This run uses the IHP SG13G2 PDK with a modified .lib file. The gates' delay, capacitance and power values were changed, so the results differ from those of the original IHP SG13G2. The other PDK files (.lef, .gds, wire RC) are unchanged.

<file path="config.mk">
export PLATFORM = ihp-sg13g2
export DESIGN_NAME = bcd_addsub_seq
export DESIGN_NICKNAME = d
export VERILOG_FILES = /design/src/rtl/bcd_addsub_seq.sv
export SDC_FILE = /design/constraint.sdc
export NUM_CORES = 1
export LEC_CHECK = 0
export BUFFER_PORTS_ARGS = -buffer_cell sg13g2_buf_2
export CAP_MARGIN = 10
export CORE_ASPECT_RATIO = 1.25
export CORE_UTILIZATION = 55
export DETAILED_ROUTE_END_ITERATION = 8
export GPL_ROUTABILITY_DRIVEN = 1
export HOLD_SLACK_MARGIN = 0.06
export LIB_FILES = /design/modified/sg13g2_stdcell_typ_1p20V_25C.lib
export PLACE_DENSITY = 0.79
export REMOVE_ABC_BUFFERS = 1
export SYNTH_ARGS = -nofsm -noshare
export SYNTH_HDL_FRONTEND = slang
export SYNTH_SLANG_ARGS = --single-unit
</file>
<file path="constraint.sdc">
create_clock -name clk -period 3 [get_ports clk]
set_input_delay 0.75 -clock clk [delete_from_list [all_inputs] [get_ports clk]]
set_output_delay 0.75 -clock clk [all_outputs]
set_load 0.01 [all_outputs]
</file>
<file path="src/rtl/bcd_addsub_seq.sv">
// ============================================================================
// Module   : bcd_addsub_seq
// Brief    : Digit-serial BCD adder/subtractor with sign-magnitude result,
//            operand validation and a busy/done handshake.
// Revision : 1.0 - initial release
// ============================================================================
`default_nettype none

module bcd_addsub_seq #(
    parameter int         DIGITS    = 2,
    parameter logic [3:0] SIGN_CODE = 4'd10
) (
    input  logic                      clk,
    input  logic                      rst_n,
    input  logic                      i_button,
    input  logic                      i_mode,
    input  logic [4*DIGITS-1:0]       i_a_bcd,
    input  logic [4*DIGITS-1:0]       i_b_bcd,
    output logic [4*(DIGITS+1)-1:0]   o_result_bcd,
    output logic [3:0]                o_sign_digit,
    output logic                      o_neg,
    output logic                      o_err,
    output logic                      o_busy,
    output logic                      o_done
);

    localparam int              c_IW   = (DIGITS > 1) ? $clog2(DIGITS) : 1;
    localparam logic [c_IW-1:0] c_LAST = c_IW'(DIGITS - 1);

    typedef enum logic [2:0] {
        S_IDLE    = 3'd0,
        S_CHECK   = 3'd1,
        S_COMPUTE = 3'd2,
        S_FIXUP   = 3'd3,
        S_DONE    = 3'd4
    } state_t;

    state_t                    r_state;
    state_t                    w_state_nxt;
    logic                      r_button_q;
    logic [4*DIGITS-1:0]       r_a;
    logic [4*DIGITS-1:0]       r_b;
    logic                      r_mode;
    logic [c_IW-1:0]           r_idx;
    logic                      r_c;
    logic [4*DIGITS-1:0]       r_work;
    logic [4*(DIGITS+1)-1:0]   r_result;
    logic [3:0]                r_sign;
    logic                      r_neg;
    logic                      r_err;

    logic                      w_start;
    logic                      w_bad;
    logic                      w_last;
    logic [3:0]                w_op_a;
    logic [3:0]                w_op_b;
    logic [4:0]                w_sum;
    logic [4:0]                w_diff;
    logic [3:0]                w_digit;
    logic                      w_c_nxt;
    logic [4*DIGITS-1:0]       w_work_nxt;

    assign w_start = i_button & ~r_button_q & (r_state == S_IDLE);
    assign w_last  = (r_idx == c_LAST);

    // Flag any latched operand nibble that is not a valid BCD digit.
    always_comb begin
        w_bad = 1'b0;
        for (int i = 0; i < DIGITS; i++) begin
            if ((r_a[i*4 +: 4] > 4'd9) || (r_b[i*4 +: 4] > 4'd9)) begin
                w_bad = 1'b1;
            end
        end
    end

    // One-digit BCD add/subtract; FIXUP swaps the operands to form b - a.
    always_comb begin
        w_op_a     = (r_state == S_FIXUP) ? r_b[r_idx*4 +: 4] : r_a[r_idx*4 +: 4];
        w_op_b     = (r_state == S_FIXUP) ? r_a[r_idx*4 +: 4] : r_b[r_idx*4 +: 4];
        w_sum      = {1'b0, w_op_a} + {1'b0, w_op_b} + {4'd0, r_c};
        w_diff     = {1'b0, w_op_a} - {1'b0, w_op_b} - {4'd0, r_c};
        w_digit    = 4'd0;
        w_c_nxt    = 1'b0;
        if (r_mode && (r_state != S_FIXUP)) begin
            if (w_sum > 5'd9) begin
                w_digit = 4'(w_sum - 5'd10);
                w_c_nxt = 1'b1;
            end else begin
                w_digit = w_sum[3:0];
            end
        end else begin
            // Bit 4 set means the 5-bit difference went negative.
            if (w_diff[4]) begin
                w_digit = 4'(w_diff + 5'd10);
                w_c_nxt = 1'b1;
            end else begin
                w_digit = w_diff[3:0];
            end
        end
        w_work_nxt = r_work;
        w_work_nxt[r_idx*4 +: 4] = w_digit;
    end

    // State register.
    always_ff @(posedge clk or negedge rst_n) begin
        if (!rst_n) begin
            r_state <= S_IDLE;
        end else begin
            r_state <= w_state_nxt;
        end
    end

    // Next-state logic.
    always_comb begin
        w_state_nxt = r_state;
        case (r_state)
            S_IDLE:    if (w_start) w_state_nxt = S_CHECK;
            S_CHECK:   w_state_nxt = w_bad ? S_DONE : S_COMPUTE;
            S_COMPUTE: if (w_last) w_state_nxt = (!r_mode && w_c_nxt) ? S_FIXUP : S_DONE;
            S_FIXUP:   if (w_last) w_state_nxt = S_DONE;
            S_DONE:    w_state_nxt = S_IDLE;
            default:   w_state_nxt = S_IDLE;
        endcase
    end

    // Button history tracks the input in every state so a held button never retriggers.
    always_ff @(posedge clk or negedge rst_n) begin
        if (!rst_n) begin
            r_button_q <= 1'b0;
        end else begin
            r_button_q <= i_button;
        end
    end

    // Operand latch, digit-serial datapath and result registers.
    always_ff @(posedge clk or negedge rst_n) begin
        if (!rst_n) begin
            r_a      <= '0;
            r_b      <= '0;
            r_mode   <= 1'b0;
            r_idx    <= '0;
            r_c      <= 1'b0;
            r_work   <= '0;
            r_result <= '0;
            r_sign   <= 4'd0;
            r_neg    <= 1'b0;
            r_err    <= 1'b0;
        end else begin
            case (r_state)
                S_IDLE: begin
                    if (w_start) begin
                        r_a    <= i_a_bcd;
                        r_b    <= i_b_bcd;
                        r_mode <= i_mode;
                    end
                end
                S_CHECK: begin
                    r_idx <= '0;
                    r_c   <= 1'b0;
                    if (w_bad) begin
                        r_result <= '0;
                        r_sign   <= 4'd0;
                        r_neg    <= 1'b0;
                        r_err    <= 1'b1;
                    end
                end
                S_COMPUTE: begin
                    r_work <= w_work_nxt;
                    r_c    <= w_c_nxt;
                    r_idx  <= r_idx + 1'b1;
                    if (w_last) begin
                        if (!r_mode && w_c_nxt) begin
                            // a < b: restart the digit walk for b - a.
                            r_idx <= '0;
                            r_c   <= 1'b0;
                        end else begin
                            r_result <= {3'd0, (r_mode & w_c_nxt), w_work_nxt};
                            r_sign   <= 4'd0;
                            r_neg    <= 1'b0;
                            r_err    <= 1'b0;
                        end
                    end
                end
                S_FIXUP: begin
                    r_work <= w_work_nxt;
                    r_c    <= w_c_nxt;
                    r_idx  <= r_idx + 1'b1;
                    if (w_last) begin
                        r_result <= {4'd0, w_work_nxt};
                        r_sign   <= SIGN_CODE;
                        r_neg    <= 1'b1;
                        r_err    <= 1'b0;
                    end
                end
                default: begin
                end
            endcase
        end
    end

    assign o_result_bcd = r_result;
    assign o_sign_digit = r_sign;
    assign o_neg        = r_neg;
    assign o_err        = r_err;
    assign o_busy       = (r_state == S_CHECK) || (r_state == S_COMPUTE) || (r_state == S_FIXUP);
    assign o_done       = (r_state == S_DONE);

endmodule

`default_nettype wire

</file>
<file path="ihp-sg13g2_excerpts/config.mk">
# Excerpt of ihp-sg13g2/config.mk
# A value set with ?= is a default, which the design's own settings replace.
export DONT_USE_CELLS += \
sg13g2_lgcp_1 \
sg13g2_sighold \
sg13g2_slgcp_1 \
sg13g2_dfrbp_2
export MIN_ROUTING_LAYER    ?= Metal2
export MAX_ROUTING_LAYER    ?= Metal5
</file>
<file path="ihp-sg13g2_excerpts/tech.lef">
# Excerpt of ihp-sg13g2/lef/sg13g2_tech.lef
LAYER Metal1
  TYPE ROUTING ;
  DIRECTION HORIZONTAL ;
  PITCH 0.42 ;
  WIDTH 0.16 ;
END Metal1
LAYER Metal2
  TYPE ROUTING ;
  DIRECTION VERTICAL ;
  PITCH 0.48 ;
  WIDTH 0.20 ;
END Metal2
LAYER Metal3
  TYPE ROUTING ;
  DIRECTION HORIZONTAL ;
  PITCH 0.42 ;
  WIDTH 0.20 ;
END Metal3
LAYER Metal4
  TYPE ROUTING ;
  DIRECTION VERTICAL ;
  PITCH 0.48 ;
  WIDTH 0.20 ;
END Metal4
LAYER Metal5
  TYPE ROUTING ;
  DIRECTION HORIZONTAL ;
  PITCH 0.42 ;
  WIDTH 0.20 ;
END Metal5
# Excerpt of ihp-sg13g2/lef/sg13g2_stdcell.lef
SITE CoreSite
  CLASS CORE ;
  SIZE 0.48 BY 3.78 ;
END CoreSite
</file>
<file path="ihp-sg13g2_excerpts/setRC.tcl">
# Excerpt of ihp-sg13g2/setRC.tcl
# Resistance in kohm and capacitance in pF, per um of wire. Final timing uses extracted values instead.
set_layer_rc -layer Metal2 -resistance 2.53519E-03 -capacitance 1.69121E-04
set_layer_rc -layer Metal3 -resistance 1.54329E-03 -capacitance 1.82832E-04
set_layer_rc -layer Metal4 -resistance 6.31424E-04 -capacitance 1.66454E-04
set_layer_rc -layer Metal5 -resistance 6.84051E-04 -capacitance 8.57431E-05
set_wire_rc -signal -resistance 2.07259E-03 -capacitance 1.73072E-04
set_wire_rc -clock -resistance 2.48603E-03 -capacitance 1.44812E-04
</file>
<file path="ihp-sg13g2_excerpts/modified/cells.lib">
/* modified .lib (not the original values) */
/* Excerpt of the modified library that the flow read. Cells: for some kinds of gate, the type with
   the most total area after synthesis (run 1). Some cells of the worst setup path after synthesis
   (run 1) are included. Delay tables are given for some arcs of that path, cut to the rows and
   columns near its slews and loads. Where several tables fit an arc's edges, the slowest sets its
   delay; tables that set no delay on this path are left out. The other tables are samples, cut to
   their first index points. Other cells, attributes and tables are omitted. */
/* /design/modified/sg13g2_stdcell_typ_1p20V_25C.lib (modified) */
library (sg13g2_stdcell_typ_1p20V_25C) {
  delay_model : table_lookup;
  capacitive_load_unit (1,pf);
  leakage_power_unit : "1pW";
  time_unit : "1ns";
  voltage_unit : "1V";
  nom_voltage : 1.2;
  power_lut_template (POWER_7x7ds1) {
    variable_1 : input_transition_time;
    variable_2 : total_output_net_capacitance;
  }
  lu_table_template (TIMING_DELAY_7x7ds1) {
    variable_1 : input_net_transition;
    variable_2 : total_output_net_capacitance;
  }
  power_lut_template (passive_POWER_7x1ds1) {
    variable_1 : input_transition_time;
  }
  cell (sg13g2_a21oi_1) {
    area : 9.072;
    cell_leakage_power : 58.3833;
    pin (Y) {
      direction : "output";
      function : "!((A1*A2)+B1)";
      max_capacitance : 0.3;
    }
    pin (A1) {
      direction : "input";
      capacitance : 0.00298378;
    }
    pin (A2) {
      direction : "input";
      capacitance : 0.003019;
    }
    pin (B1) {
      direction : "input";
      capacitance : 0.00284951;
    }
  }
  cell (sg13g2_a22oi_1) {
    area : 10.8486;
    pin (Y) {
      direction : "output";
      function : "!((A1*A2)+(B1*B2))";
      max_capacitance : 0.3;
      timing () {
        related_pin : "B2";
        timing_sense : negative_unate;
        timing_type : combinational;
        when : "(A1 * !A2)";
        cell_rise (TIMING_DELAY_7x7ds1) {
          index_1 ("0.0186, 0.0966");
          index_2 ("0.001, 0.0234, 0.039");
          values ( \
            "0.046433, 0.172227, 0.257771", \
            "0.0728824, 0.20582, 0.291696" \
          );
        }
      }
    }
    pin (A1) {
      direction : "input";
      capacitance : 0.00307257;
    }
    pin (A2) {
      direction : "input";
      capacitance : 0.00306473;
    }
    pin (B1) {
      direction : "input";
      capacitance : 0.00300749;
    }
    pin (B2) {
      direction : "input";
      capacitance : 0.00298524;
    }
  }
  cell (sg13g2_and2_1) {
    area : 9.072;
    cell_leakage_power : 116.969;
    pin (X) {
      direction : "output";
      function : "(A*B)";
      max_capacitance : 0.3;
      timing () {
        related_pin : "A";
        timing_sense : positive_unate;
        timing_type : combinational;
        cell_rise (TIMING_DELAY_7x7ds1) {
          index_1 ("0.0186, 0.0966, 0.174");
          index_2 ("0.001, 0.0234");
          values ( \
            "0.0636456, 0.129679", \
            "0.0945477, 0.161515", \
            "0.114827, 0.182587" \
          );
        }
      }
    }
    pin (A) {
      direction : "input";
      capacitance : 0.00233916;
    }
    pin (B) {
      direction : "input";
      capacitance : 0.00233323;
    }
  }
  cell (sg13g2_buf_1) {
    area : 7.2576;
    cell_leakage_power : 62.8807;
    pin (X) {
      direction : "output";
      function : "A";
      max_capacitance : 0.3;
    }
    pin (A) {
      direction : "input";
      capacitance : 0.00194652;
    }
  }
  cell (sg13g2_buf_4) {
    area : 14.5152;
    pin (X) {
      direction : "output";
      function : "A";
      max_capacitance : 1.2;
      timing () {
        related_pin : "A";
        timing_sense : positive_unate;
        timing_type : combinational;
        cell_fall (TIMING_DELAY_7x7ds1) {
          index_1 ("0.0186, 0.0966, 0.174");
          index_2 ("0.001, 0.0936");
          values ( \
            "0.0786802, 0.159574", \
            "0.125805, 0.207969", \
            "0.156901, 0.241694" \
          );
        }
      }
    }
    pin (A) {
      direction : "input";
      capacitance : 0.00318385;
    }
  }
  cell (sg13g2_dfrbpq_1) {
    area : 48.9888;
    cell_leakage_power : 367.572;
    pin (Q) {
      direction : "output";
      function : "IQ";
      max_capacitance : 0.3;
      timing () {
        related_pin : "CLK";
        timing_sense : non_unate;
        timing_type : rising_edge;
        cell_rise (TIMING_DELAY_7x7ds1) {
          index_1 ("0.0186, 0.0966");
          index_2 ("0.001, 0.0234, 0.039");
          values ( \
            "0.271983, 0.385507, 0.460877", \
            "0.337356, 0.451881, 0.527453" \
          );
        }
      }
    }
    pin (CLK) {
      direction : "input";
      capacitance : 0.00218805;
      internal_power () {
        rise_power (passive_POWER_7x1ds1) {
          index_1 ("0.0186, 0.0966, 0.174");
          values ( \
            "0.0127038, 0.0122596, 0.0122899" \
          );
        }
      }
    }
    pin (D) {
      direction : "input";
      capacitance : 0.0011215;
    }
    pin (RESET_B) {
      direction : "input";
      capacitance : 0.00401846;
    }
    ff (IQ,IQN) {
      clear : "RESET_B'";
      clocked_on : "CLK";
      next_state : "D";
    }
  }
  cell (sg13g2_inv_1) {
    area : 5.4432;
    cell_leakage_power : 39.062;
    pin (Y) {
      direction : "output";
      function : "!(A)";
      max_capacitance : 0.3;
      timing () {
        related_pin : "A";
        timing_sense : negative_unate;
        timing_type : combinational;
        cell_rise (TIMING_DELAY_7x7ds1) {
          index_1 ("0.0186, 0.0966, 0.174");
          index_2 ("0.001, 0.0234, 0.039");
          values ( \
            "0.0318753, 0.13159, 0.198612", \
            "0.0617418, 0.197437, 0.26713", \
            "0.0766619, 0.249597, 0.327417" \
          );
        }
      }
    }
    pin (A) {
      direction : "input";
      capacitance : 0.00252336;
    }
  }
  cell (sg13g2_mux2_1) {
    area : 18.144;
    cell_leakage_power : 248.802;
    pin (X) {
      direction : "output";
      function : "(!S*A0)+(S*A1)";
      max_capacitance : 0.3;
      timing () {
        related_pin : "A0";
        timing_sense : positive_unate;
        timing_type : combinational;
        cell_fall (TIMING_DELAY_7x7ds1) {
          index_1 ("0.0186, 0.0966");
          index_2 ("0.001, 0.0234");
          values ( \
            "0.171046, 0.302044", \
            "0.226658, 0.359575" \
          );
        }
      }
      internal_power () {
        related_pin : "S";
        rise_power (POWER_7x7ds1) {
          index_1 ("0.0186, 0.0966");
          index_2 ("0.001, 0.0234, 0.039");
          values ( \
            "0.00771525, 0.00803876, 0.00806214", \
            "0.00763762, 0.00794472, 0.00799436" \
          );
        }
      }
    }
    pin (A0) {
      direction : "input";
      capacitance : 0.0025303;
    }
    pin (A1) {
      direction : "input";
      capacitance : 0.002625;
    }
    pin (S) {
      direction : "input";
      capacitance : 0.00459578;
    }
  }
  cell (sg13g2_nand2_1) {
    area : 7.2576;
    cell_leakage_power : 44.6851;
    pin (Y) {
      direction : "output";
      function : "!(A*B)";
      max_capacitance : 0.3;
    }
    pin (A) {
      direction : "input";
      capacitance : 0.00227988;
    }
    pin (B) {
      direction : "input";
      capacitance : 0.00235271;
    }
  }
  cell (sg13g2_nand2b_1) {
    area : 9.072;
    pin (Y) {
      direction : "output";
      function : "!(!A_N*B)";
      max_capacitance : 0.3;
      timing () {
        related_pin : "A_N";
        timing_sense : positive_unate;
        timing_type : combinational;
        cell_fall (TIMING_DELAY_7x7ds1) {
          index_1 ("0.0966, 0.174");
          index_2 ("0.001, 0.0234");
          values ( \
            "0.10055, 0.202976", \
            "0.12173, 0.224472" \
          );
        }
      }
    }
    pin (A_N) {
      direction : "input";
      capacitance : 0.00177132;
    }
    pin (B) {
      direction : "input";
      capacitance : 0.00239004;
    }
  }
  cell (sg13g2_nor2_1) {
    area : 7.2576;
    cell_leakage_power : 56.388;
    pin (Y) {
      direction : "output";
      function : "!(A+B)";
      max_capacitance : 0.3;
      timing () {
        related_pin : "A";
        timing_sense : negative_unate;
        timing_type : combinational;
        cell_rise (TIMING_DELAY_7x7ds1) {
          index_1 ("0.0186, 0.0966, 0.174");
          index_2 ("0.001, 0.0234, 0.039");
          values ( \
            "0.0474011, 0.195396, 0.296846", \
            "0.07414, 0.230565, 0.332357", \
            "0.0886688, 0.261251, 0.364341" \
          );
        }
      }
    }
    pin (A) {
      direction : "input";
      capacitance : 0.00279743;
    }
    pin (B) {
      direction : "input";
      capacitance : 0.00268554;
    }
  }
  cell (sg13g2_o21ai_1) {
    area : 9.072;
    cell_leakage_power : 78.5168;
    pin (Y) {
      direction : "output";
      function : "!((A1+A2)*B1)";
      max_capacitance : 0.3;
      timing () {
        related_pin : "A1";
        timing_sense : negative_unate;
        timing_type : combinational;
        cell_rise (TIMING_DELAY_7x7ds1) {
          index_1 ("0.0186, 0.0966");
          index_2 ("0.001, 0.0234");
          values ( \
            "0.070852, 0.237045", \
            "0.101069, 0.271394" \
          );
        }
      }
      internal_power () {
        related_pin : "B1";
        rise_power (POWER_7x7ds1) {
          index_1 ("0.0186, 0.0966");
          index_2 ("0.001, 0.0234, 0.039");
          values ( \
            "0.00158805, 0.00206962, 0.00206247", \
            "0.00144423, 0.0018483, 0.00188484" \
          );
        }
      }
    }
    pin (A1) {
      direction : "input";
      capacitance : 0.00293325;
    }
    pin (A2) {
      direction : "input";
      capacitance : 0.00290632;
    }
    pin (B1) {
      direction : "input";
      capacitance : 0.00279238;
    }
  }
  cell (sg13g2_or2_1) {
    area : 9.072;
    cell_leakage_power : 95.3628;
    pin (X) {
      direction : "output";
      function : "(A+B)";
      max_capacitance : 0.3;
      timing () {
        related_pin : "A";
        timing_sense : positive_unate;
        timing_type : combinational;
        cell_fall (TIMING_DELAY_7x7ds1) {
          index_1 ("0.0186, 0.0966");
          index_2 ("0.001, 0.0234");
          values ( \
            "0.0936556, 0.15895", \
            "0.123309, 0.189434" \
          );
        }
      }
    }
    pin (A) {
      direction : "input";
      capacitance : 0.0025675;
    }
    pin (B) {
      direction : "input";
      capacitance : 0.002389;
    }
  }
  cell (sg13g2_tielo) {
    area : 7.2576;
    cell_leakage_power : 32.9734;
    pin (L_LO) {
      direction : "output";
      function : "0";
    }
  }
  cell (sg13g2_xnor2_1) {
    area : 14.5152;
    cell_leakage_power : 177.238;
    pin (Y) {
      direction : "output";
      function : "!(A^B)";
      max_capacitance : 0.3;
    }
    pin (A) {
      direction : "input";
      capacitance : 0.00449743;
    }
    pin (B) {
      direction : "input";
      capacitance : 0.00407065;
    }
  }
  cell (sg13g2_xor2_1) {
    area : 14.5152;
    pin (X) {
      direction : "output";
      function : "(A^B)";
      max_capacitance : 0.3;
      timing () {
        related_pin : "B";
        timing_sense : non_unate;
        timing_type : combinational;
        cell_fall (TIMING_DELAY_7x7ds1) {
          index_1 ("0.0186, 0.0966, 0.174");
          index_2 ("0.001, 0.0234, 0.039");
          values ( \
            "0.0472431, 0.162323, 0.239828", \
            "0.0827792, 0.213117, 0.291372", \
            "0.104959, 0.257989, 0.340551" \
          );
        }
      }
    }
    pin (A) {
      direction : "input";
      capacitance : 0.00459622;
    }
    pin (B) {
      direction : "input";
      capacitance : 0.00410849;
    }
  }
}
</file>
The following results are with the modified .lib, not the original.
## After elaboration in Yosys (flattened, before gate mapping)

Cells that the tools add are included.

- $add $sub $neg: 8
- Magnitude comparators: 5
- Equality and inequality tests: 10
- Shift-type cells: 4
- Multiplexer cells: 41
- Bitwise gates (word level): 4
- Reduce and logical (&&, ||, !) cells: 13

Operator list:

| operator | count |
|---|---|
| 2-to-1 mux 12 bit | 4 |
| 2-to-1 mux 4 bit | 9 |
| case mux 12 bit (3 select lines) | 1 |
| negation 3 -> 34 bit | 1 |
| variable shift 4 x 34 -> 8 bit (first input constant) | 1 |
| indexed part select 4 x 34 -> 8 bit | 1 |
| greater-than comparator 4 bit (second input constant) | 4 |
| indexed part select 8 x 4 -> 4 bit | 2 |
| 2-to-1 mux 1 bit | 15 |
| 2-to-1 mux 3 bit | 5 |
| case mux 1 bit (3 select lines) | 4 |
| case mux 3 bit (4 select lines) | 1 |
| case mux 4 bit (3 select lines) | 1 |
| != test 2 bit (second input constant) | 5 |
| bitwise mux 8 bit | 1 |
| == test 3 x 2 -> 1 bit (second input constant) | 2 |
| adder 4 x 4 -> 5 bit | 1 |
| adder 5 x 1 -> 5 bit | 1 |
| greater-than comparator 5 x 4 -> 1 bit (second input constant) | 1 |
| AND reduction 5 bit | 1 |
| subtractor 4 x 4 -> 5 bit | 1 |
| subtractor 5 x 1 -> 5 bit | 1 |
| adder 4 bit (second input constant) | 1 |
| logical OR 1 bit | 4 |
| other kinds (14) | 17 |

- Flip-flop bits (word level): 49
- Input bits: 20
- Output and inout port bits: 20

## Logic depth before layout (Yosys ltp)

Gate-level depths: netlist (run 1).

- Depth in word-level cells: 12
- Mapped depth: 13
- Depth with buffers taken out: 9

## Least setup slack after synthesis (run 1)

Ideal clock, no wire load.

- Path kind: register to register
- Start point: register r_idx
- End point: register r_work[1]
- Setup time: 0.226 ns
- Arrival time: 2.209 ns
- Slack: 0.565 ns
- Stages on the path, launching flop included: 12
- Cell sequence: dfrbpq_1 > buf_16 > mux2_1 > buf_4 > or2_1 > mux2_1 > mux2_2 > nand2b_1 > a22oi_1 > xor2_1 > mux2_1 > mux2_1

- Word-level cells in the longest chain between the ends: 9
- Elaborated cells on any way between the ends: 18
- Classes of those cells: add/sub: 7; order compare: 1; shift: 4; mux: 6

Ends and longest elaborated chain:

| what | RTL line | source |
|---|---|---|
| start: declaration | 44 | `logic [c_IW-1:0] r_idx;` |
| start signal: assignment | 170 | `r_idx <= r_idx + 1'b1;` |
| start signal: assignment | 187 | `r_idx <= r_idx + 1'b1;` |
| indexed part select 8 x 4 -> 4 bit | 78, 79 |  |
| 2-to-1 mux 4 bit, on equally long branches | 78, 79 |  |
| subtractor 4 x 4 -> 5 bit or adder 4 x 4 -> 5 bit (tied branches) | 81, 80 |  |
| subtractor 5 x 1 -> 5 bit or adder 5 x 1 -> 5 bit (tied branches) | 81, 80 |  |
| adder 4 bit, or another cell as far along | 94 | `w_digit = 4'(w_diff + 5'd10);` |
| 2-to-1 mux 4 bit, on equally long branches | 93, 85 |  |
| 2-to-1 mux 4 bit | 84 | `if (r_mode && (r_state != S_FIXUP)) begin` |
| indexed part select 4 x 34 -> 8 bit | 101 | `w_work_nxt[r_idx*4 +: 4] = w_digit;` |
| bitwise mux 8 bit (*) | 101 |  |
| end signal: assignment | 168 | `r_work <= w_work_nxt;` |
| end signal: assignment | 185 | `r_work <= w_work_nxt;` |
| end: declaration | 46 | `logic [4*DIGITS-1:0] r_work;` |

Mark *: on every way between the ends. The rest lies on a longest branch, timed or not.
A chain may end at the register's enable or synchronous reset.

## Final worst setup path (run 1)

Ends and elaborated chain as after synthesis.

## Use of the excerpt's cells after synthesis (run 1)

Instances and area:

| cell type | count | total area (um^2) |
|---|---|---|
| dfrbpq_1 | 38 | 1861.6 |
| mux2_1 | 34 | 616.9 |
| o21ai_1 | 27 | 244.9 |
| xnor2_1 | 13 | 188.7 |
| a21oi_1 | 18 | 163.3 |
| nor2_1 | 21 | 152.4 |
| nand2_1 | 18 | 130.6 |
| buf_1 | 16 | 116.1 |
| nand2b_1 | 8 | 72.6 |
| inv_1 | 13 | 70.8 |
| and2_1 | 7 | 63.5 |
| or2_1 | 7 | 63.5 |
| xor2_1 | 3 | 43.5 |
| a22oi_1 | 4 | 43.4 |
| buf_4 | 2 | 29.0 |
| tielo | 1 | 7.3 |
| other types (15) | 47 | 611.5 |
| total | 277 | 4479.6 |

## Cell delays on the worst setup path before layout (run 1)

Ideal clock, no wire load.

- Path kind: register to register
- Launch clock arrival: 0.0000 ns

Arc by arc:

| cell type | pins | edges | slew at the input (ns) | fanout | load capacitance (pF) | cell delay (ns) | output arrival (ns) |
|---|---|---|---|---|---|---|---|
| dfrbpq_1 | CLK to Q | rise to rise | 0.0000 | 1 | 0.0149 | 0.3267 | 0.3267 |
| buf_16 | A to X | rise to rise | 0.1227 | 9 | 0.0715 | 0.1464 | 0.4731 |
| mux2_1 | S to X | rise to fall | 0.0454 | 1 | 0.0030 | 0.2748 | 0.7479 |
| buf_4 | A to X | fall to fall | 0.0638 | 9 | 0.0252 | 0.1273 | 0.8752 |
| or2_1 | A to X | fall to fall | 0.0445 | 1 | 0.0026 | 0.1082 | 0.9834 |
| mux2_1 | A1 to X | fall to fall | 0.0299 | 1 | 0.0026 | 0.1881 | 1.1715 |
| mux2_2 | A1 to X | fall to fall | 0.0619 | 7 | 0.0175 | 0.2949 | 1.4663 |
| nand2b_1 | A_N to Y | fall to fall | 0.1032 | 2 | 0.0057 | 0.1236 | 1.5900 |
| a22oi_1 | B2 to Y | fall to rise | 0.0581 | 2 | 0.0069 | 0.0937 | 1.6837 |
| xor2_1 | B to X | rise to fall | 0.0930 | 2 | 0.0048 | 0.1028 | 1.7865 |
| mux2_1 | A0 to X | fall to fall | 0.0736 | 1 | 0.0026 | 0.2196 | 2.0061 |
| mux2_1 | A1 to X | fall to fall | 0.0625 | 1 | 0.0011 | 0.2028 | 2.2090 |

- Arrival time: 2.2090 ns
- Data required time: 2.7735 ns
- Slack: 0.5646 ns

The following results are with the modified .lib, not the original.
==> impl_metrics.py, run 1 <==
metrics = {
    "die": {
        "dieArea_sq_mm": 0.01573,
        "taps": 0,
        "ios": 40,
        "num_rows": 26,
        "dieHeight_um": 135.9,
        "fp.dieW_um": 115.7,
        "core_region_area_sq_mm": 0.007878,
        "start_util": 0.5686,
    },
    "clock_tree": {
        "hold_buffers": 0,
        "cts_buffer_depth": 2,
        "cts_tree": "done",
        "cts_setup_buffers": 0,
        "clk-insertion-delay-late_ns": 0.29,
        "path_clk_slew_ns": 0.05,
        "cts-resized-gates": 0,
        "h-tree-depth": 3,
        "cts_root_buf": "buf_4",
        "cts.sinks": 38,
        "cts-buffers-inserted": 9,
    },
    "timing": {
        "fin_ws_ns": 0.3171,
        "rsz0062_at_grt": "false",
        "finalCritPeriodShare": 0.8943,
        "hold_viol": 0,
        "worst_slew_pin_slew_ns": 0.3975,
        "finalHoldWorstSlack_ns": 0.4906,
        "clock-skew-final_ns": 0.01067,
        "tns_ns": 0,
        "max_freq_ghz": 0.3727,
        "finalMaxSlewViolations": 0,
        "post-route-min-period_ns": 2.683,
        "finalSetupViolCount": 0,
        "max_slew_margin": 0.8415,
        "drv_fanout": 0,
    },
    "placement": {
        "dp.cells": 316,
        "portBuffers": 34,
        "place_congestion": 0.4724,
        "dp_slack_ns": 0.3640,
        "dp_hpwl_um": 6220,
    },
    "synth": {
        "seq_area_frac_synth": 0.4156,
        "synth_cell_types": 31,
        "synth_ff_type": "dfrbpq_1",
        "synth_area_per_cell_sq_um": 16.17,
        "yosys_register_bits": 38,
        "synth_common_cells": "dfrbpq_1, mux2_1, o21ai_1",
        "syn_inst": 277,
        "synth_warnings": 1,
        "synth.top_cells.by_area": "dfrbpq_1, mux2_1, o21ai_1",
        "syn_area_sq_mm": 0.004480,
        "synth_top_area_frac": 0.4156,
        "yosysMostFrequentCell": "dfrbpq_1",
        "synth_top_cell_by_area": "dfrbpq_1",
    },
    "finish": {
        "finalNonFillerCells": 327,
        "fin_nets": 347,
        "multi_input_area_sq_mm": 0.002315,
        "drive_above_1_share": 0.1590,
        "seq_area_sq_mm": 0.001862,
        "syn2layout_area_growth_pct": 10.00,
        "fill_cells": 435,
        "diodes": 0,
    },
    "drt": {
        "vias": 1999,
        "vias_per_cell": 6.113,
        "drt_iter0_markers": 131,
        "ant_nets": 0,
        "drc": 0,
        "wl_per_cell_um": 23.51,
        "wl_um": 7687,
        "firstDrtPassIters": 4,
    },
    "worst_setup_path": {
        "cp-endpoint": "r_work[1]",
        "r2r_slack_ns": 0.32,
        "critPathRequiredTime_ns": 3.09,
        "arrival_ns": 2.77,
        "end_kind": "flop",
        "reg2reg_from": "r_idx",
        "crit_start": "r_idx",
        "path_max_fanout": 7,
        "crit_path_start_kind": "flop",
        "worst-setup-path-type": "reg -> reg",
        "rr_endpoint": "r_work[1]",
        "reg2reg_depth": 10,
    },
    "global_routing": {
        "grt_pass1_vias": 2072,
        "grt_max_degree": 9,
        "grt_pass1_wl_um": 12350,
        "antenna_found_initial": 0,
        "grtUsageTotal": 0.07156,
        "overflow": 0,
    },
    "flow_run": {
        "max_cap_viol_count": 0,
    },
    "status": {
        "status": "finished clean",
    },
    "min_path": {
        "hp-class": "reg -> reg",
    },
}
==> state kept, by name, summed over array words and instances (netlist names) <==
register,flops
r_a,8
r_b,8
r_work,4
r_button_q,1
o_err,1
r_idx,1
o_sign_digit,1
r_mode,1
o_result_bcd,9
r_c,1
r_state,3
==> per-stage QoR <==
step           utilization  instance area (sq um)
3_3_place_gp        0.6066                   4779
3_5_place_dp        0.6066                   4779
2_1_floorplan            -                   4318
6_report            0.6255                   4928
4_1_cts             0.6255                   4928
5_1_grt             0.6255                   4928
==> layer usage <==
layer	GRT usage	routed length (um)
Metal2	0.1959	4458
Metal3	0.1004	2957
Metal4	0.006329	268
Metal5	0	3
==> worst max-delay path, cell delays in order, from the launching register on <==
cell	delay (ns)
dfrbpq_1	0.39
buf_2	0.24
inv_16	0.07
mux2_1	0.27
mux2_1	0.32
mux2_2	0.33
nand2b_1	0.14
a22oi_1	0.11
xor2_1	0.18
mux2_1	0.25
mux2_1	0.18
==> area by class of cell <==
type	count	area share
Multi-Input combinational cell	205	0.4698
Timing Repair Buffer	54	0.09352
Inverter	14	0.02135
Sequential cell	38	0.3778
Tie cell	5	0.007364
Clock buffer	11	0.03019
==> cell families (layout without fill, tap and decap cells) <==
family,count (synthesis),in the layout,synth area share
AND/OR/NAND/NOR,93,93,0.1802
other,1,5,0.001620
multiplexers,36,36,0.1507
AO/OA/AOI/OAI,60,60,0.1340
flip-flops,38,38,0.4156
XOR/XNOR,16,16,0.05184
buffers and inverters,33,79,0.06602
==> placed cells by master (no fill, tap or decap), types with 6 or more instances in the layout <==
cell type / count
buf_4: 9
nor2_1: 21
nand3_1: 8
buf_1: 16
and2_1: 7
nor2b_1: 10
o21ai_1: 27
a21oi_1: 18
buf_2: 40
nand2_1: 18
or2_1: 7
xnor2_1: 13
a21o_1: 6
dfrbpq_1: 38
inv_1: 13
mux2_1: 34
nand2b_1: 8
==> worst min path at each step <==
stage	start	endpoint	slack (ns)	depth (start not counted)
global placement	r_work[2]	o_result_bcd[2]	0.44	2
detailed placement	r_work[1]	o_result_bcd[1]	0.46	2
global route	o_result_bcd[1]	o_result_bcd[1]	0.52	2
floorplan	r_work[1]	o_result_bcd[1]	0.42	2
CTS	o_sign_digit[1]	o_sign_digit[1]	0.50	2
finish	r_work[1]	o_result_bcd[1]	0.49	2
Power of run 1 is left out: the tool's default activity adds up to more than one toggle a clock period on the data nets, which glitch-free logic cannot reach.
==> inputs of run 2 (changes only) <==
--- a/config.mk
+++ b/config.mk
@@ -5,6 +5,7 @@
 export SDC_FILE = /design/constraint.sdc
 export NUM_CORES = 1
 export LEC_CHECK = 0
+export ABC_AREA = 1
 export BUFFER_PORTS_ARGS = -buffer_cell sg13g2_buf_2
 export CAP_MARGIN = 10
 export CORE_ASPECT_RATIO = 1.25
==> constraint.sdc (replaced) <==
create_clock -name clk -period 3.3 [get_ports clk]
set_input_delay 0.825 -clock clk [delete_from_list [all_inputs] [get_ports clk]]
set_output_delay 0.825 -clock clk [all_outputs]
set_load 0.01 [all_outputs]
The following results are with the modified .lib, not the original.
==> run 2 against run 1 <==
- routed wire length fell by 12%
- synthesized cell count rose by 2.9%
- via count fell by 6.1%
- first-iteration DRC count fell by 22%
- register-to-register slack improved by 0.38 ns
- worst setup slack improved by 0.38 ns
- final cell count rose by 1.2%
- critical path depth rose by 8
- highest routed layer is now Metal4
==> impl_metrics.py, run 2 <==
metrics = {
    "drt": {
        "drt_iter0_markers": 102,
        "ant_nets": 0,
        "vias": 1877,
        "firstDrtPassIters": 4,
        "drc": 0,
        "wl_um": 6741,
        "wl_per_cell_um": 20.37,
        "vias_per_cell": 5.671,
    },
    "timing": {
        "clock-skew-final_ns": 0.007862,
        "post-route-min-period_ns": 2.598,
        "hold_viol": 0,
        "max_freq_ghz": 0.3849,
        "worst_slew_pin_slew_ns": 0.3534,
        "finalCritPeriodShare": 0.7874,
        "drv_fanout": 0,
        "finalSetupViolCount": 0,
        "max_slew_margin": 0.8591,
        "finalMaxSlewViolations": 0,
        "rsz0062_at_grt": "false",
        "tns_ns": 0,
    },
    "clock_tree": {
        "cts_tree": "done",
        "path_clk_slew_ns": 0.05,
        "hold_buffers": 0,
        "h-tree-depth": 3,
        "cts-buffers-inserted": 9,
        "cts_setup_buffers": 0,
        "cts_buffer_depth": 2,
        "cts_root_buf": "buf_4",
        "cts.sinks": 38,
        "cts-resized-gates": 0,
        "clk-insertion-delay-late_ns": 0.28,
    },
    "global_routing": {
        "grt_max_degree": 9,
        "metal2_usage": 0.1796,
        "grt_pass1_wl_um": 10940,
        "grt_util_metal3": 0.09323,
        "grt_pass1_vias": 1827,
        "overflow": 0,
        "busiest_layer": "Metal2",
        "use_metal4": 0.001261,
        "antenna_found_initial": 0,
        "grtUsageTotal": 0.06614,
    },
    "finish": {
        "diodes": 0,
        "syn2layout_area_growth_pct": 8.896,
        "stdcell_area_sq_mm": 0.004509,
        "final_common_cell": "nand2_1",
        "fin_nets": 351,
        "mostFrequentLayoutCells": "nand2_1, dfrbpq_1, buf_2",
        "drive_above_1_share": 0.2266,
        "largest_reg_flops": 9,
    },
    "die": {
        "core_region_area_sq_mm": 0.007303,
        "taps": 0,
        "ios": 40,
        "num_rows": 25,
        "dieHeight_um": 132.0,
        "dieArea_sq_mm": 0.01486,
        "start_util": 0.5670,
        "fp.dieW_um": 112.6,
    },
    "synth": {
        "synth.top_cells.by_area": "dfrbpq_1, nand2_1, a21oi_1",
        "yosysMostFrequentCell": "nand2_1",
        "seq_area_frac_synth": 0.4496,
        "syn_area_sq_mm": 0.004140,
        "yosys_register_bits": 38,
        "synth_common_cells": "nand2_1, dfrbpq_1, a21oi_1, inv_1, nor2_1",
        "synth_top_cell_by_area": "dfrbpq_1",
        "synth_area_per_cell_sq_um": 14.53,
        "synth_warnings": 1,
        "synth_top_area_frac": 0.4496,
        "synth_ff_type": "dfrbpq_1",
        "syn_inst": 285,
        "synth_cell_types": 30,
    },
    "worst_setup_path": {
        "worst-setup-path-type": "reg -> reg",
        "end_kind": "flop",
        "critPathRequiredTime_ns": 3.35,
        "reg2reg_depth": 18,
        "path_max_fanout": 8,
        "arrival_ns": 2.65,
        "crit_path_start_kind": "flop",
    },
    "min_path": {
        "hold_depth": 2,
        "hp-class": "reg -> reg",
    },
    "placement": {
        "portBuffers": 34,
        "dp_hpwl_um": 5533,
        "post_dp_cell_area_sq_mm": 0.004360,
        "place_congestion": 0.4944,
    },
    "status": {
        "status": "finished clean",
    },
    "flow_run": {
        "max_cap_viol_count": 0,
    },
}
[run 2: changes by cell type after synthesis, moves of 6 or more]
cell,change
inv_1,+15
nand3_1,+9
nand2_2,+12
xnor2_1,-9
and2_1,-6
o21ai_1,-11
mux2_1,-25
a21oi_1,+10
nor2b_1,-8
nand2_1,+31
or2_1,-7
[run 2: per-stage QoR]
| step | setup slack, ns | hold slack, ns | util | instances |
|---|---|---|---|---|
| floorplan | 1.209 | 0.4233 | - | 272 |
| global placement | 0.8560 | 0.4335 | 0.5970 | 320 |
| detailed placement | 0.7557 | 0.4413 | 0.5970 | 320 |
| CTS | 0.7183 | 0.4657 | 0.6174 | 331 |
| global route | 0.4045 | 0.4909 | 0.6174 | 331 |
| finish | 0.7017 | 0.4581 | 0.6174 | 331 |
[run 2: area by class of cell]
cell class | instances | area (sq um)
Clock buffer | 11 | 148.8
Fill cell | 401 | 2794
Inverter | 36 | 221.4
Multi-Input combinational cell | 193 | 1831
Sequential cell | 38 | 1862
Tie cell | 5 | 36.29
Timing Repair Buffer | 48 | 410.1
[run 2: worst paths after layout]
check                           startpoint  slack [ns]              end
max                                  r_idx        0.70  o_result_bcd[5]
min                        o_result_bcd[4]        0.46  o_result_bcd[4]
max reg2reg                          r_idx        0.70  o_result_bcd[5]
min reg2reg                o_result_bcd[4]        0.46  o_result_bcd[4]
max in group asynchronous            rst_n        1.83  o_result_bcd[1]
min in group asynchronous            rst_n        0.83           r_b[0]
[run 2: cell families (layout without fill, tap and decap cells)]
kind of cell              count (synthesis)  in the layout  synth area share
other                                     1              5          0.001753
AOI/OAI and AO/OA                        51             51            0.1174
and+or+nand+nor                         124            124            0.2537
DFF                                      38             38            0.4496
xor gates and xnor gates                  9              9           0.03155
buffers and inverters                    53             95            0.1065
muxes                                     9              9           0.03944
[run 2: per-layer routing]
metal   wire length, um  share of wire  vias to the layer above
Metal4              288          0.043                        0
Metal2             3755           0.56                      806
Metal3             2697           0.40                       43
Metal1                -              -                     1028
Metal5                0              0                        -
[run 2: worst max-delay path, cell delays in order (launching register included)]
cell      delay (ns)
dfrbpq_1        0.43
buf_1           0.24
buf_1           0.20
nand2_1         0.07
nor2b_2         0.10
inv_2           0.06
nor2_2          0.05
nand2b_1        0.12
inv_2           0.08
xnor2_1         0.14
nand3_1         0.12
nand2_2         0.07
nand4_1         0.15
nand2_2         0.07
nor2b_2         0.08
inv_4           0.06
buf_1           0.18
nand2_1         0.08
o21ai_1         0.05
Power of run 2 is left out for the same reason.
==> inputs of run 3 (changes only) <==
==> constraint.sdc (replaced) <==
create_clock -name clk -period 2.4 [get_ports clk]
set_input_delay 0.6 -clock clk [delete_from_list [all_inputs] [get_ports clk]]
set_output_delay 0.6 -clock clk [all_outputs]
set_load 0.01 [all_outputs]
The following results are with the modified .lib, not the original.
==> run 3 against run 2 <==
- worst setup slack worse by 0.49 ns
- worst hold slack got worse by 0.0062 ns
- register-to-register slack got worse by 0.49 ns
- die area stayed put
- global-route usage barely moved
- core utilization is 1.4 points higher
- flip-flop and latch count did not move
- first-iteration DRC count rose by 11%
- critical path depth unchanged
==> impl_metrics.py, run 3 (synthesis gave the netlist of run 2 again) <==
metrics = {
    "status": {
        "status": "finished clean",
    },
    "clock_tree": {
        "cts.sinks": 38,
        "h-tree-depth": 3,
        "hold_buffers": 0,
        "cts_root_buf": "buf_4",
        "clk-insertion-delay-late_ns": 0.29,
        "cts-buffers-inserted": 9,
        "cts_tree": "done",
        "path_clk_slew_ns": 0.05,
        "cts_buffer_depth": 2,
    },
    "finish": {
        "finalNonFillerCells": 337,
        "syn2layout_area_growth_pct": 11.39,
        "final_common_cell": "nand2_1",
        "drive_above_1_share": 0.2493,
        "diodes": 0,
        "mostFrequentLayoutCells": "nand2_1, buf_2, dfrbpq_1",
        "post-route-util": 0.6316,
        "fill_cells": 388,
        "largest_reg_flops": 9,
        "fin_nets": 357,
    },
    "worst_setup_path": {
        "path_max_fanout": 8,
        "arrival_ns": 2.25,
        "crit_path_start_kind": "flop",
        "end_kind": "flop",
        "critPathRequiredTime_ns": 2.46,
        "worst-setup-path-type": "reg -> reg",
    },
    "die": {
        "start_util": 0.5670,
        "core_region_area_sq_mm": 0.007303,
        "taps": 0,
        "ios": 40,
        "fp.dieW_um": 112.6,
        "dieArea_sq_mm": 0.01486,
        "dieHeight_um": 132.0,
        "num_rows": 25,
    },
    "drt": {
        "wl_per_cell_um": 20.49,
        "highest_layer": "Metal5",
        "vias_per_cell": 5.745,
        "vias": 1936,
        "firstDrtPassIters": 4,
        "drc": 0,
        "drt_iter0_markers": 113,
        "wl_um": 6906,
        "wirelength_metal2_um": 3723,
        "ant_nets": 0,
        "wl_metal3_um": 2741,
        "metal4WireLength_um": 399,
    },
    "timing": {
        "drv_fanout": 0,
        "worst_slew_pin_slew_ns": 0.3671,
        "rsz0062_at_grt": "false",
        "finalCritPeriodShare": 0.9119,
        "hold_viol": 0,
        "finalMaxSlewViolations": 0,
        "max_freq_ghz": 0.4569,
        "clock-skew-final_ns": 0.005375,
        "fin_ws_ns": 0.2114,
        "post-route-min-period_ns": 2.189,
        "tns_ns": 0,
        "max_slew_margin": 0.8536,
        "finalSetupViolCount": 0,
    },
    "global_routing": {
        "grt_pass1_wl_um": 10740,
        "grt_pass1_vias": 1816,
        "antenna_found_initial": 0,
        "overflow": 0,
        "grtUsageTotal": 0.06580,
        "grt_max_degree": 9,
    },
    "placement": {
        "place_congestion": 0.4747,
        "dp.cells": 324,
        "dp_slack_ns": 0.07732,
        "dp_hpwl_um": 5670,
        "portBuffers": 34,
    },
    "min_path": {
        "hp-class": "in -> reg",
    },
    "flow_run": {
        "max_cap_viol_count": 0,
    },
}
-- run 3: cell types whose count changed in the layout (fill, tap and decap cells not counted) --
cell | previous run | this run
buf_2 | 36 | 39
buf_8 | 0 | 3
dfrbpq_1 | 38 | 36
dfrbpq_2 | 0 | 2
inv_1 | 28 | 27
inv_2 | 5 | 6
-- run 3: cell type report --
cell class	count	area [sq um]	area share
clock buffer	11	148.8	0.03226
multi-input combinational	193	1831	0.3969
sequential	38	1865	0.4044
tie	5	36.29	0.007868
inverter	36	223.2	0.04839
timing repair buffer	54	508.0	0.1101
-- run 3: through the flow --
step / hold slack (ns) / instance area (sq um)
6_report: 0.4519 / 4612
5_1_grt: 0.4235 / 4612
4_1_cts: 0.4385 / 4540
3_5_place_dp: 0.4418 / 4391
3_3_place_gp: 0.4344 / 4391
2_1_floorplan: 0.4233 / 3950
-- run 3: path summary, 6_finish.rpt --
path                       startpoint              end  slack, ns  cells after the start
setup / recovery                r_idx  o_result_bcd[5]       0.21                     18
hold / removal               i_button       r_button_q       0.45                      1
setup reg to reg                r_idx  o_result_bcd[5]       0.21                     18
hold reg to reg             r_work[2]  o_result_bcd[2]       0.46                      2
max in group asynchronous       rst_n           r_b[7]       1.25                      3
min in group asynchronous       rst_n           r_a[0]       0.69                      1
-- run 3: timing repair --
item | in CTS | in global routing
resized for setup | 0 | 12
setup buffers | 0 | 2
endpoints found under the setup margin | 0 | 12
hold endpoints to repair | 0 | 0
-- run 3: per-layer routing --
layer | vias to the layer above | global-route usage
Metal5 | - | 0
Metal4 | 7 | 0.003782
Metal3 | 57 | 0.09200
Metal2 | 834 | 0.1771
Metal1 | 1038 | -
-- run 3: critical path, stage by stage, from the launching register on --
cell      delay [ns]
dfrbpq_2        0.40
buf_8           0.15
inv_4           0.06
nand2_1         0.05
nand2_1         0.09
nand2_2         0.06
nand3_1         0.15
inv_2           0.08
a21oi_2         0.05
nor2_2          0.10
a21oi_2         0.05
nand3_1         0.06
nand2_2         0.08
nand4_1         0.08
nand2_2         0.07
nor2b_2         0.12
inv_4           0.11
buf_8           0.12
o21ai_1         0.09
Power of run 3 is left out for the same reason.
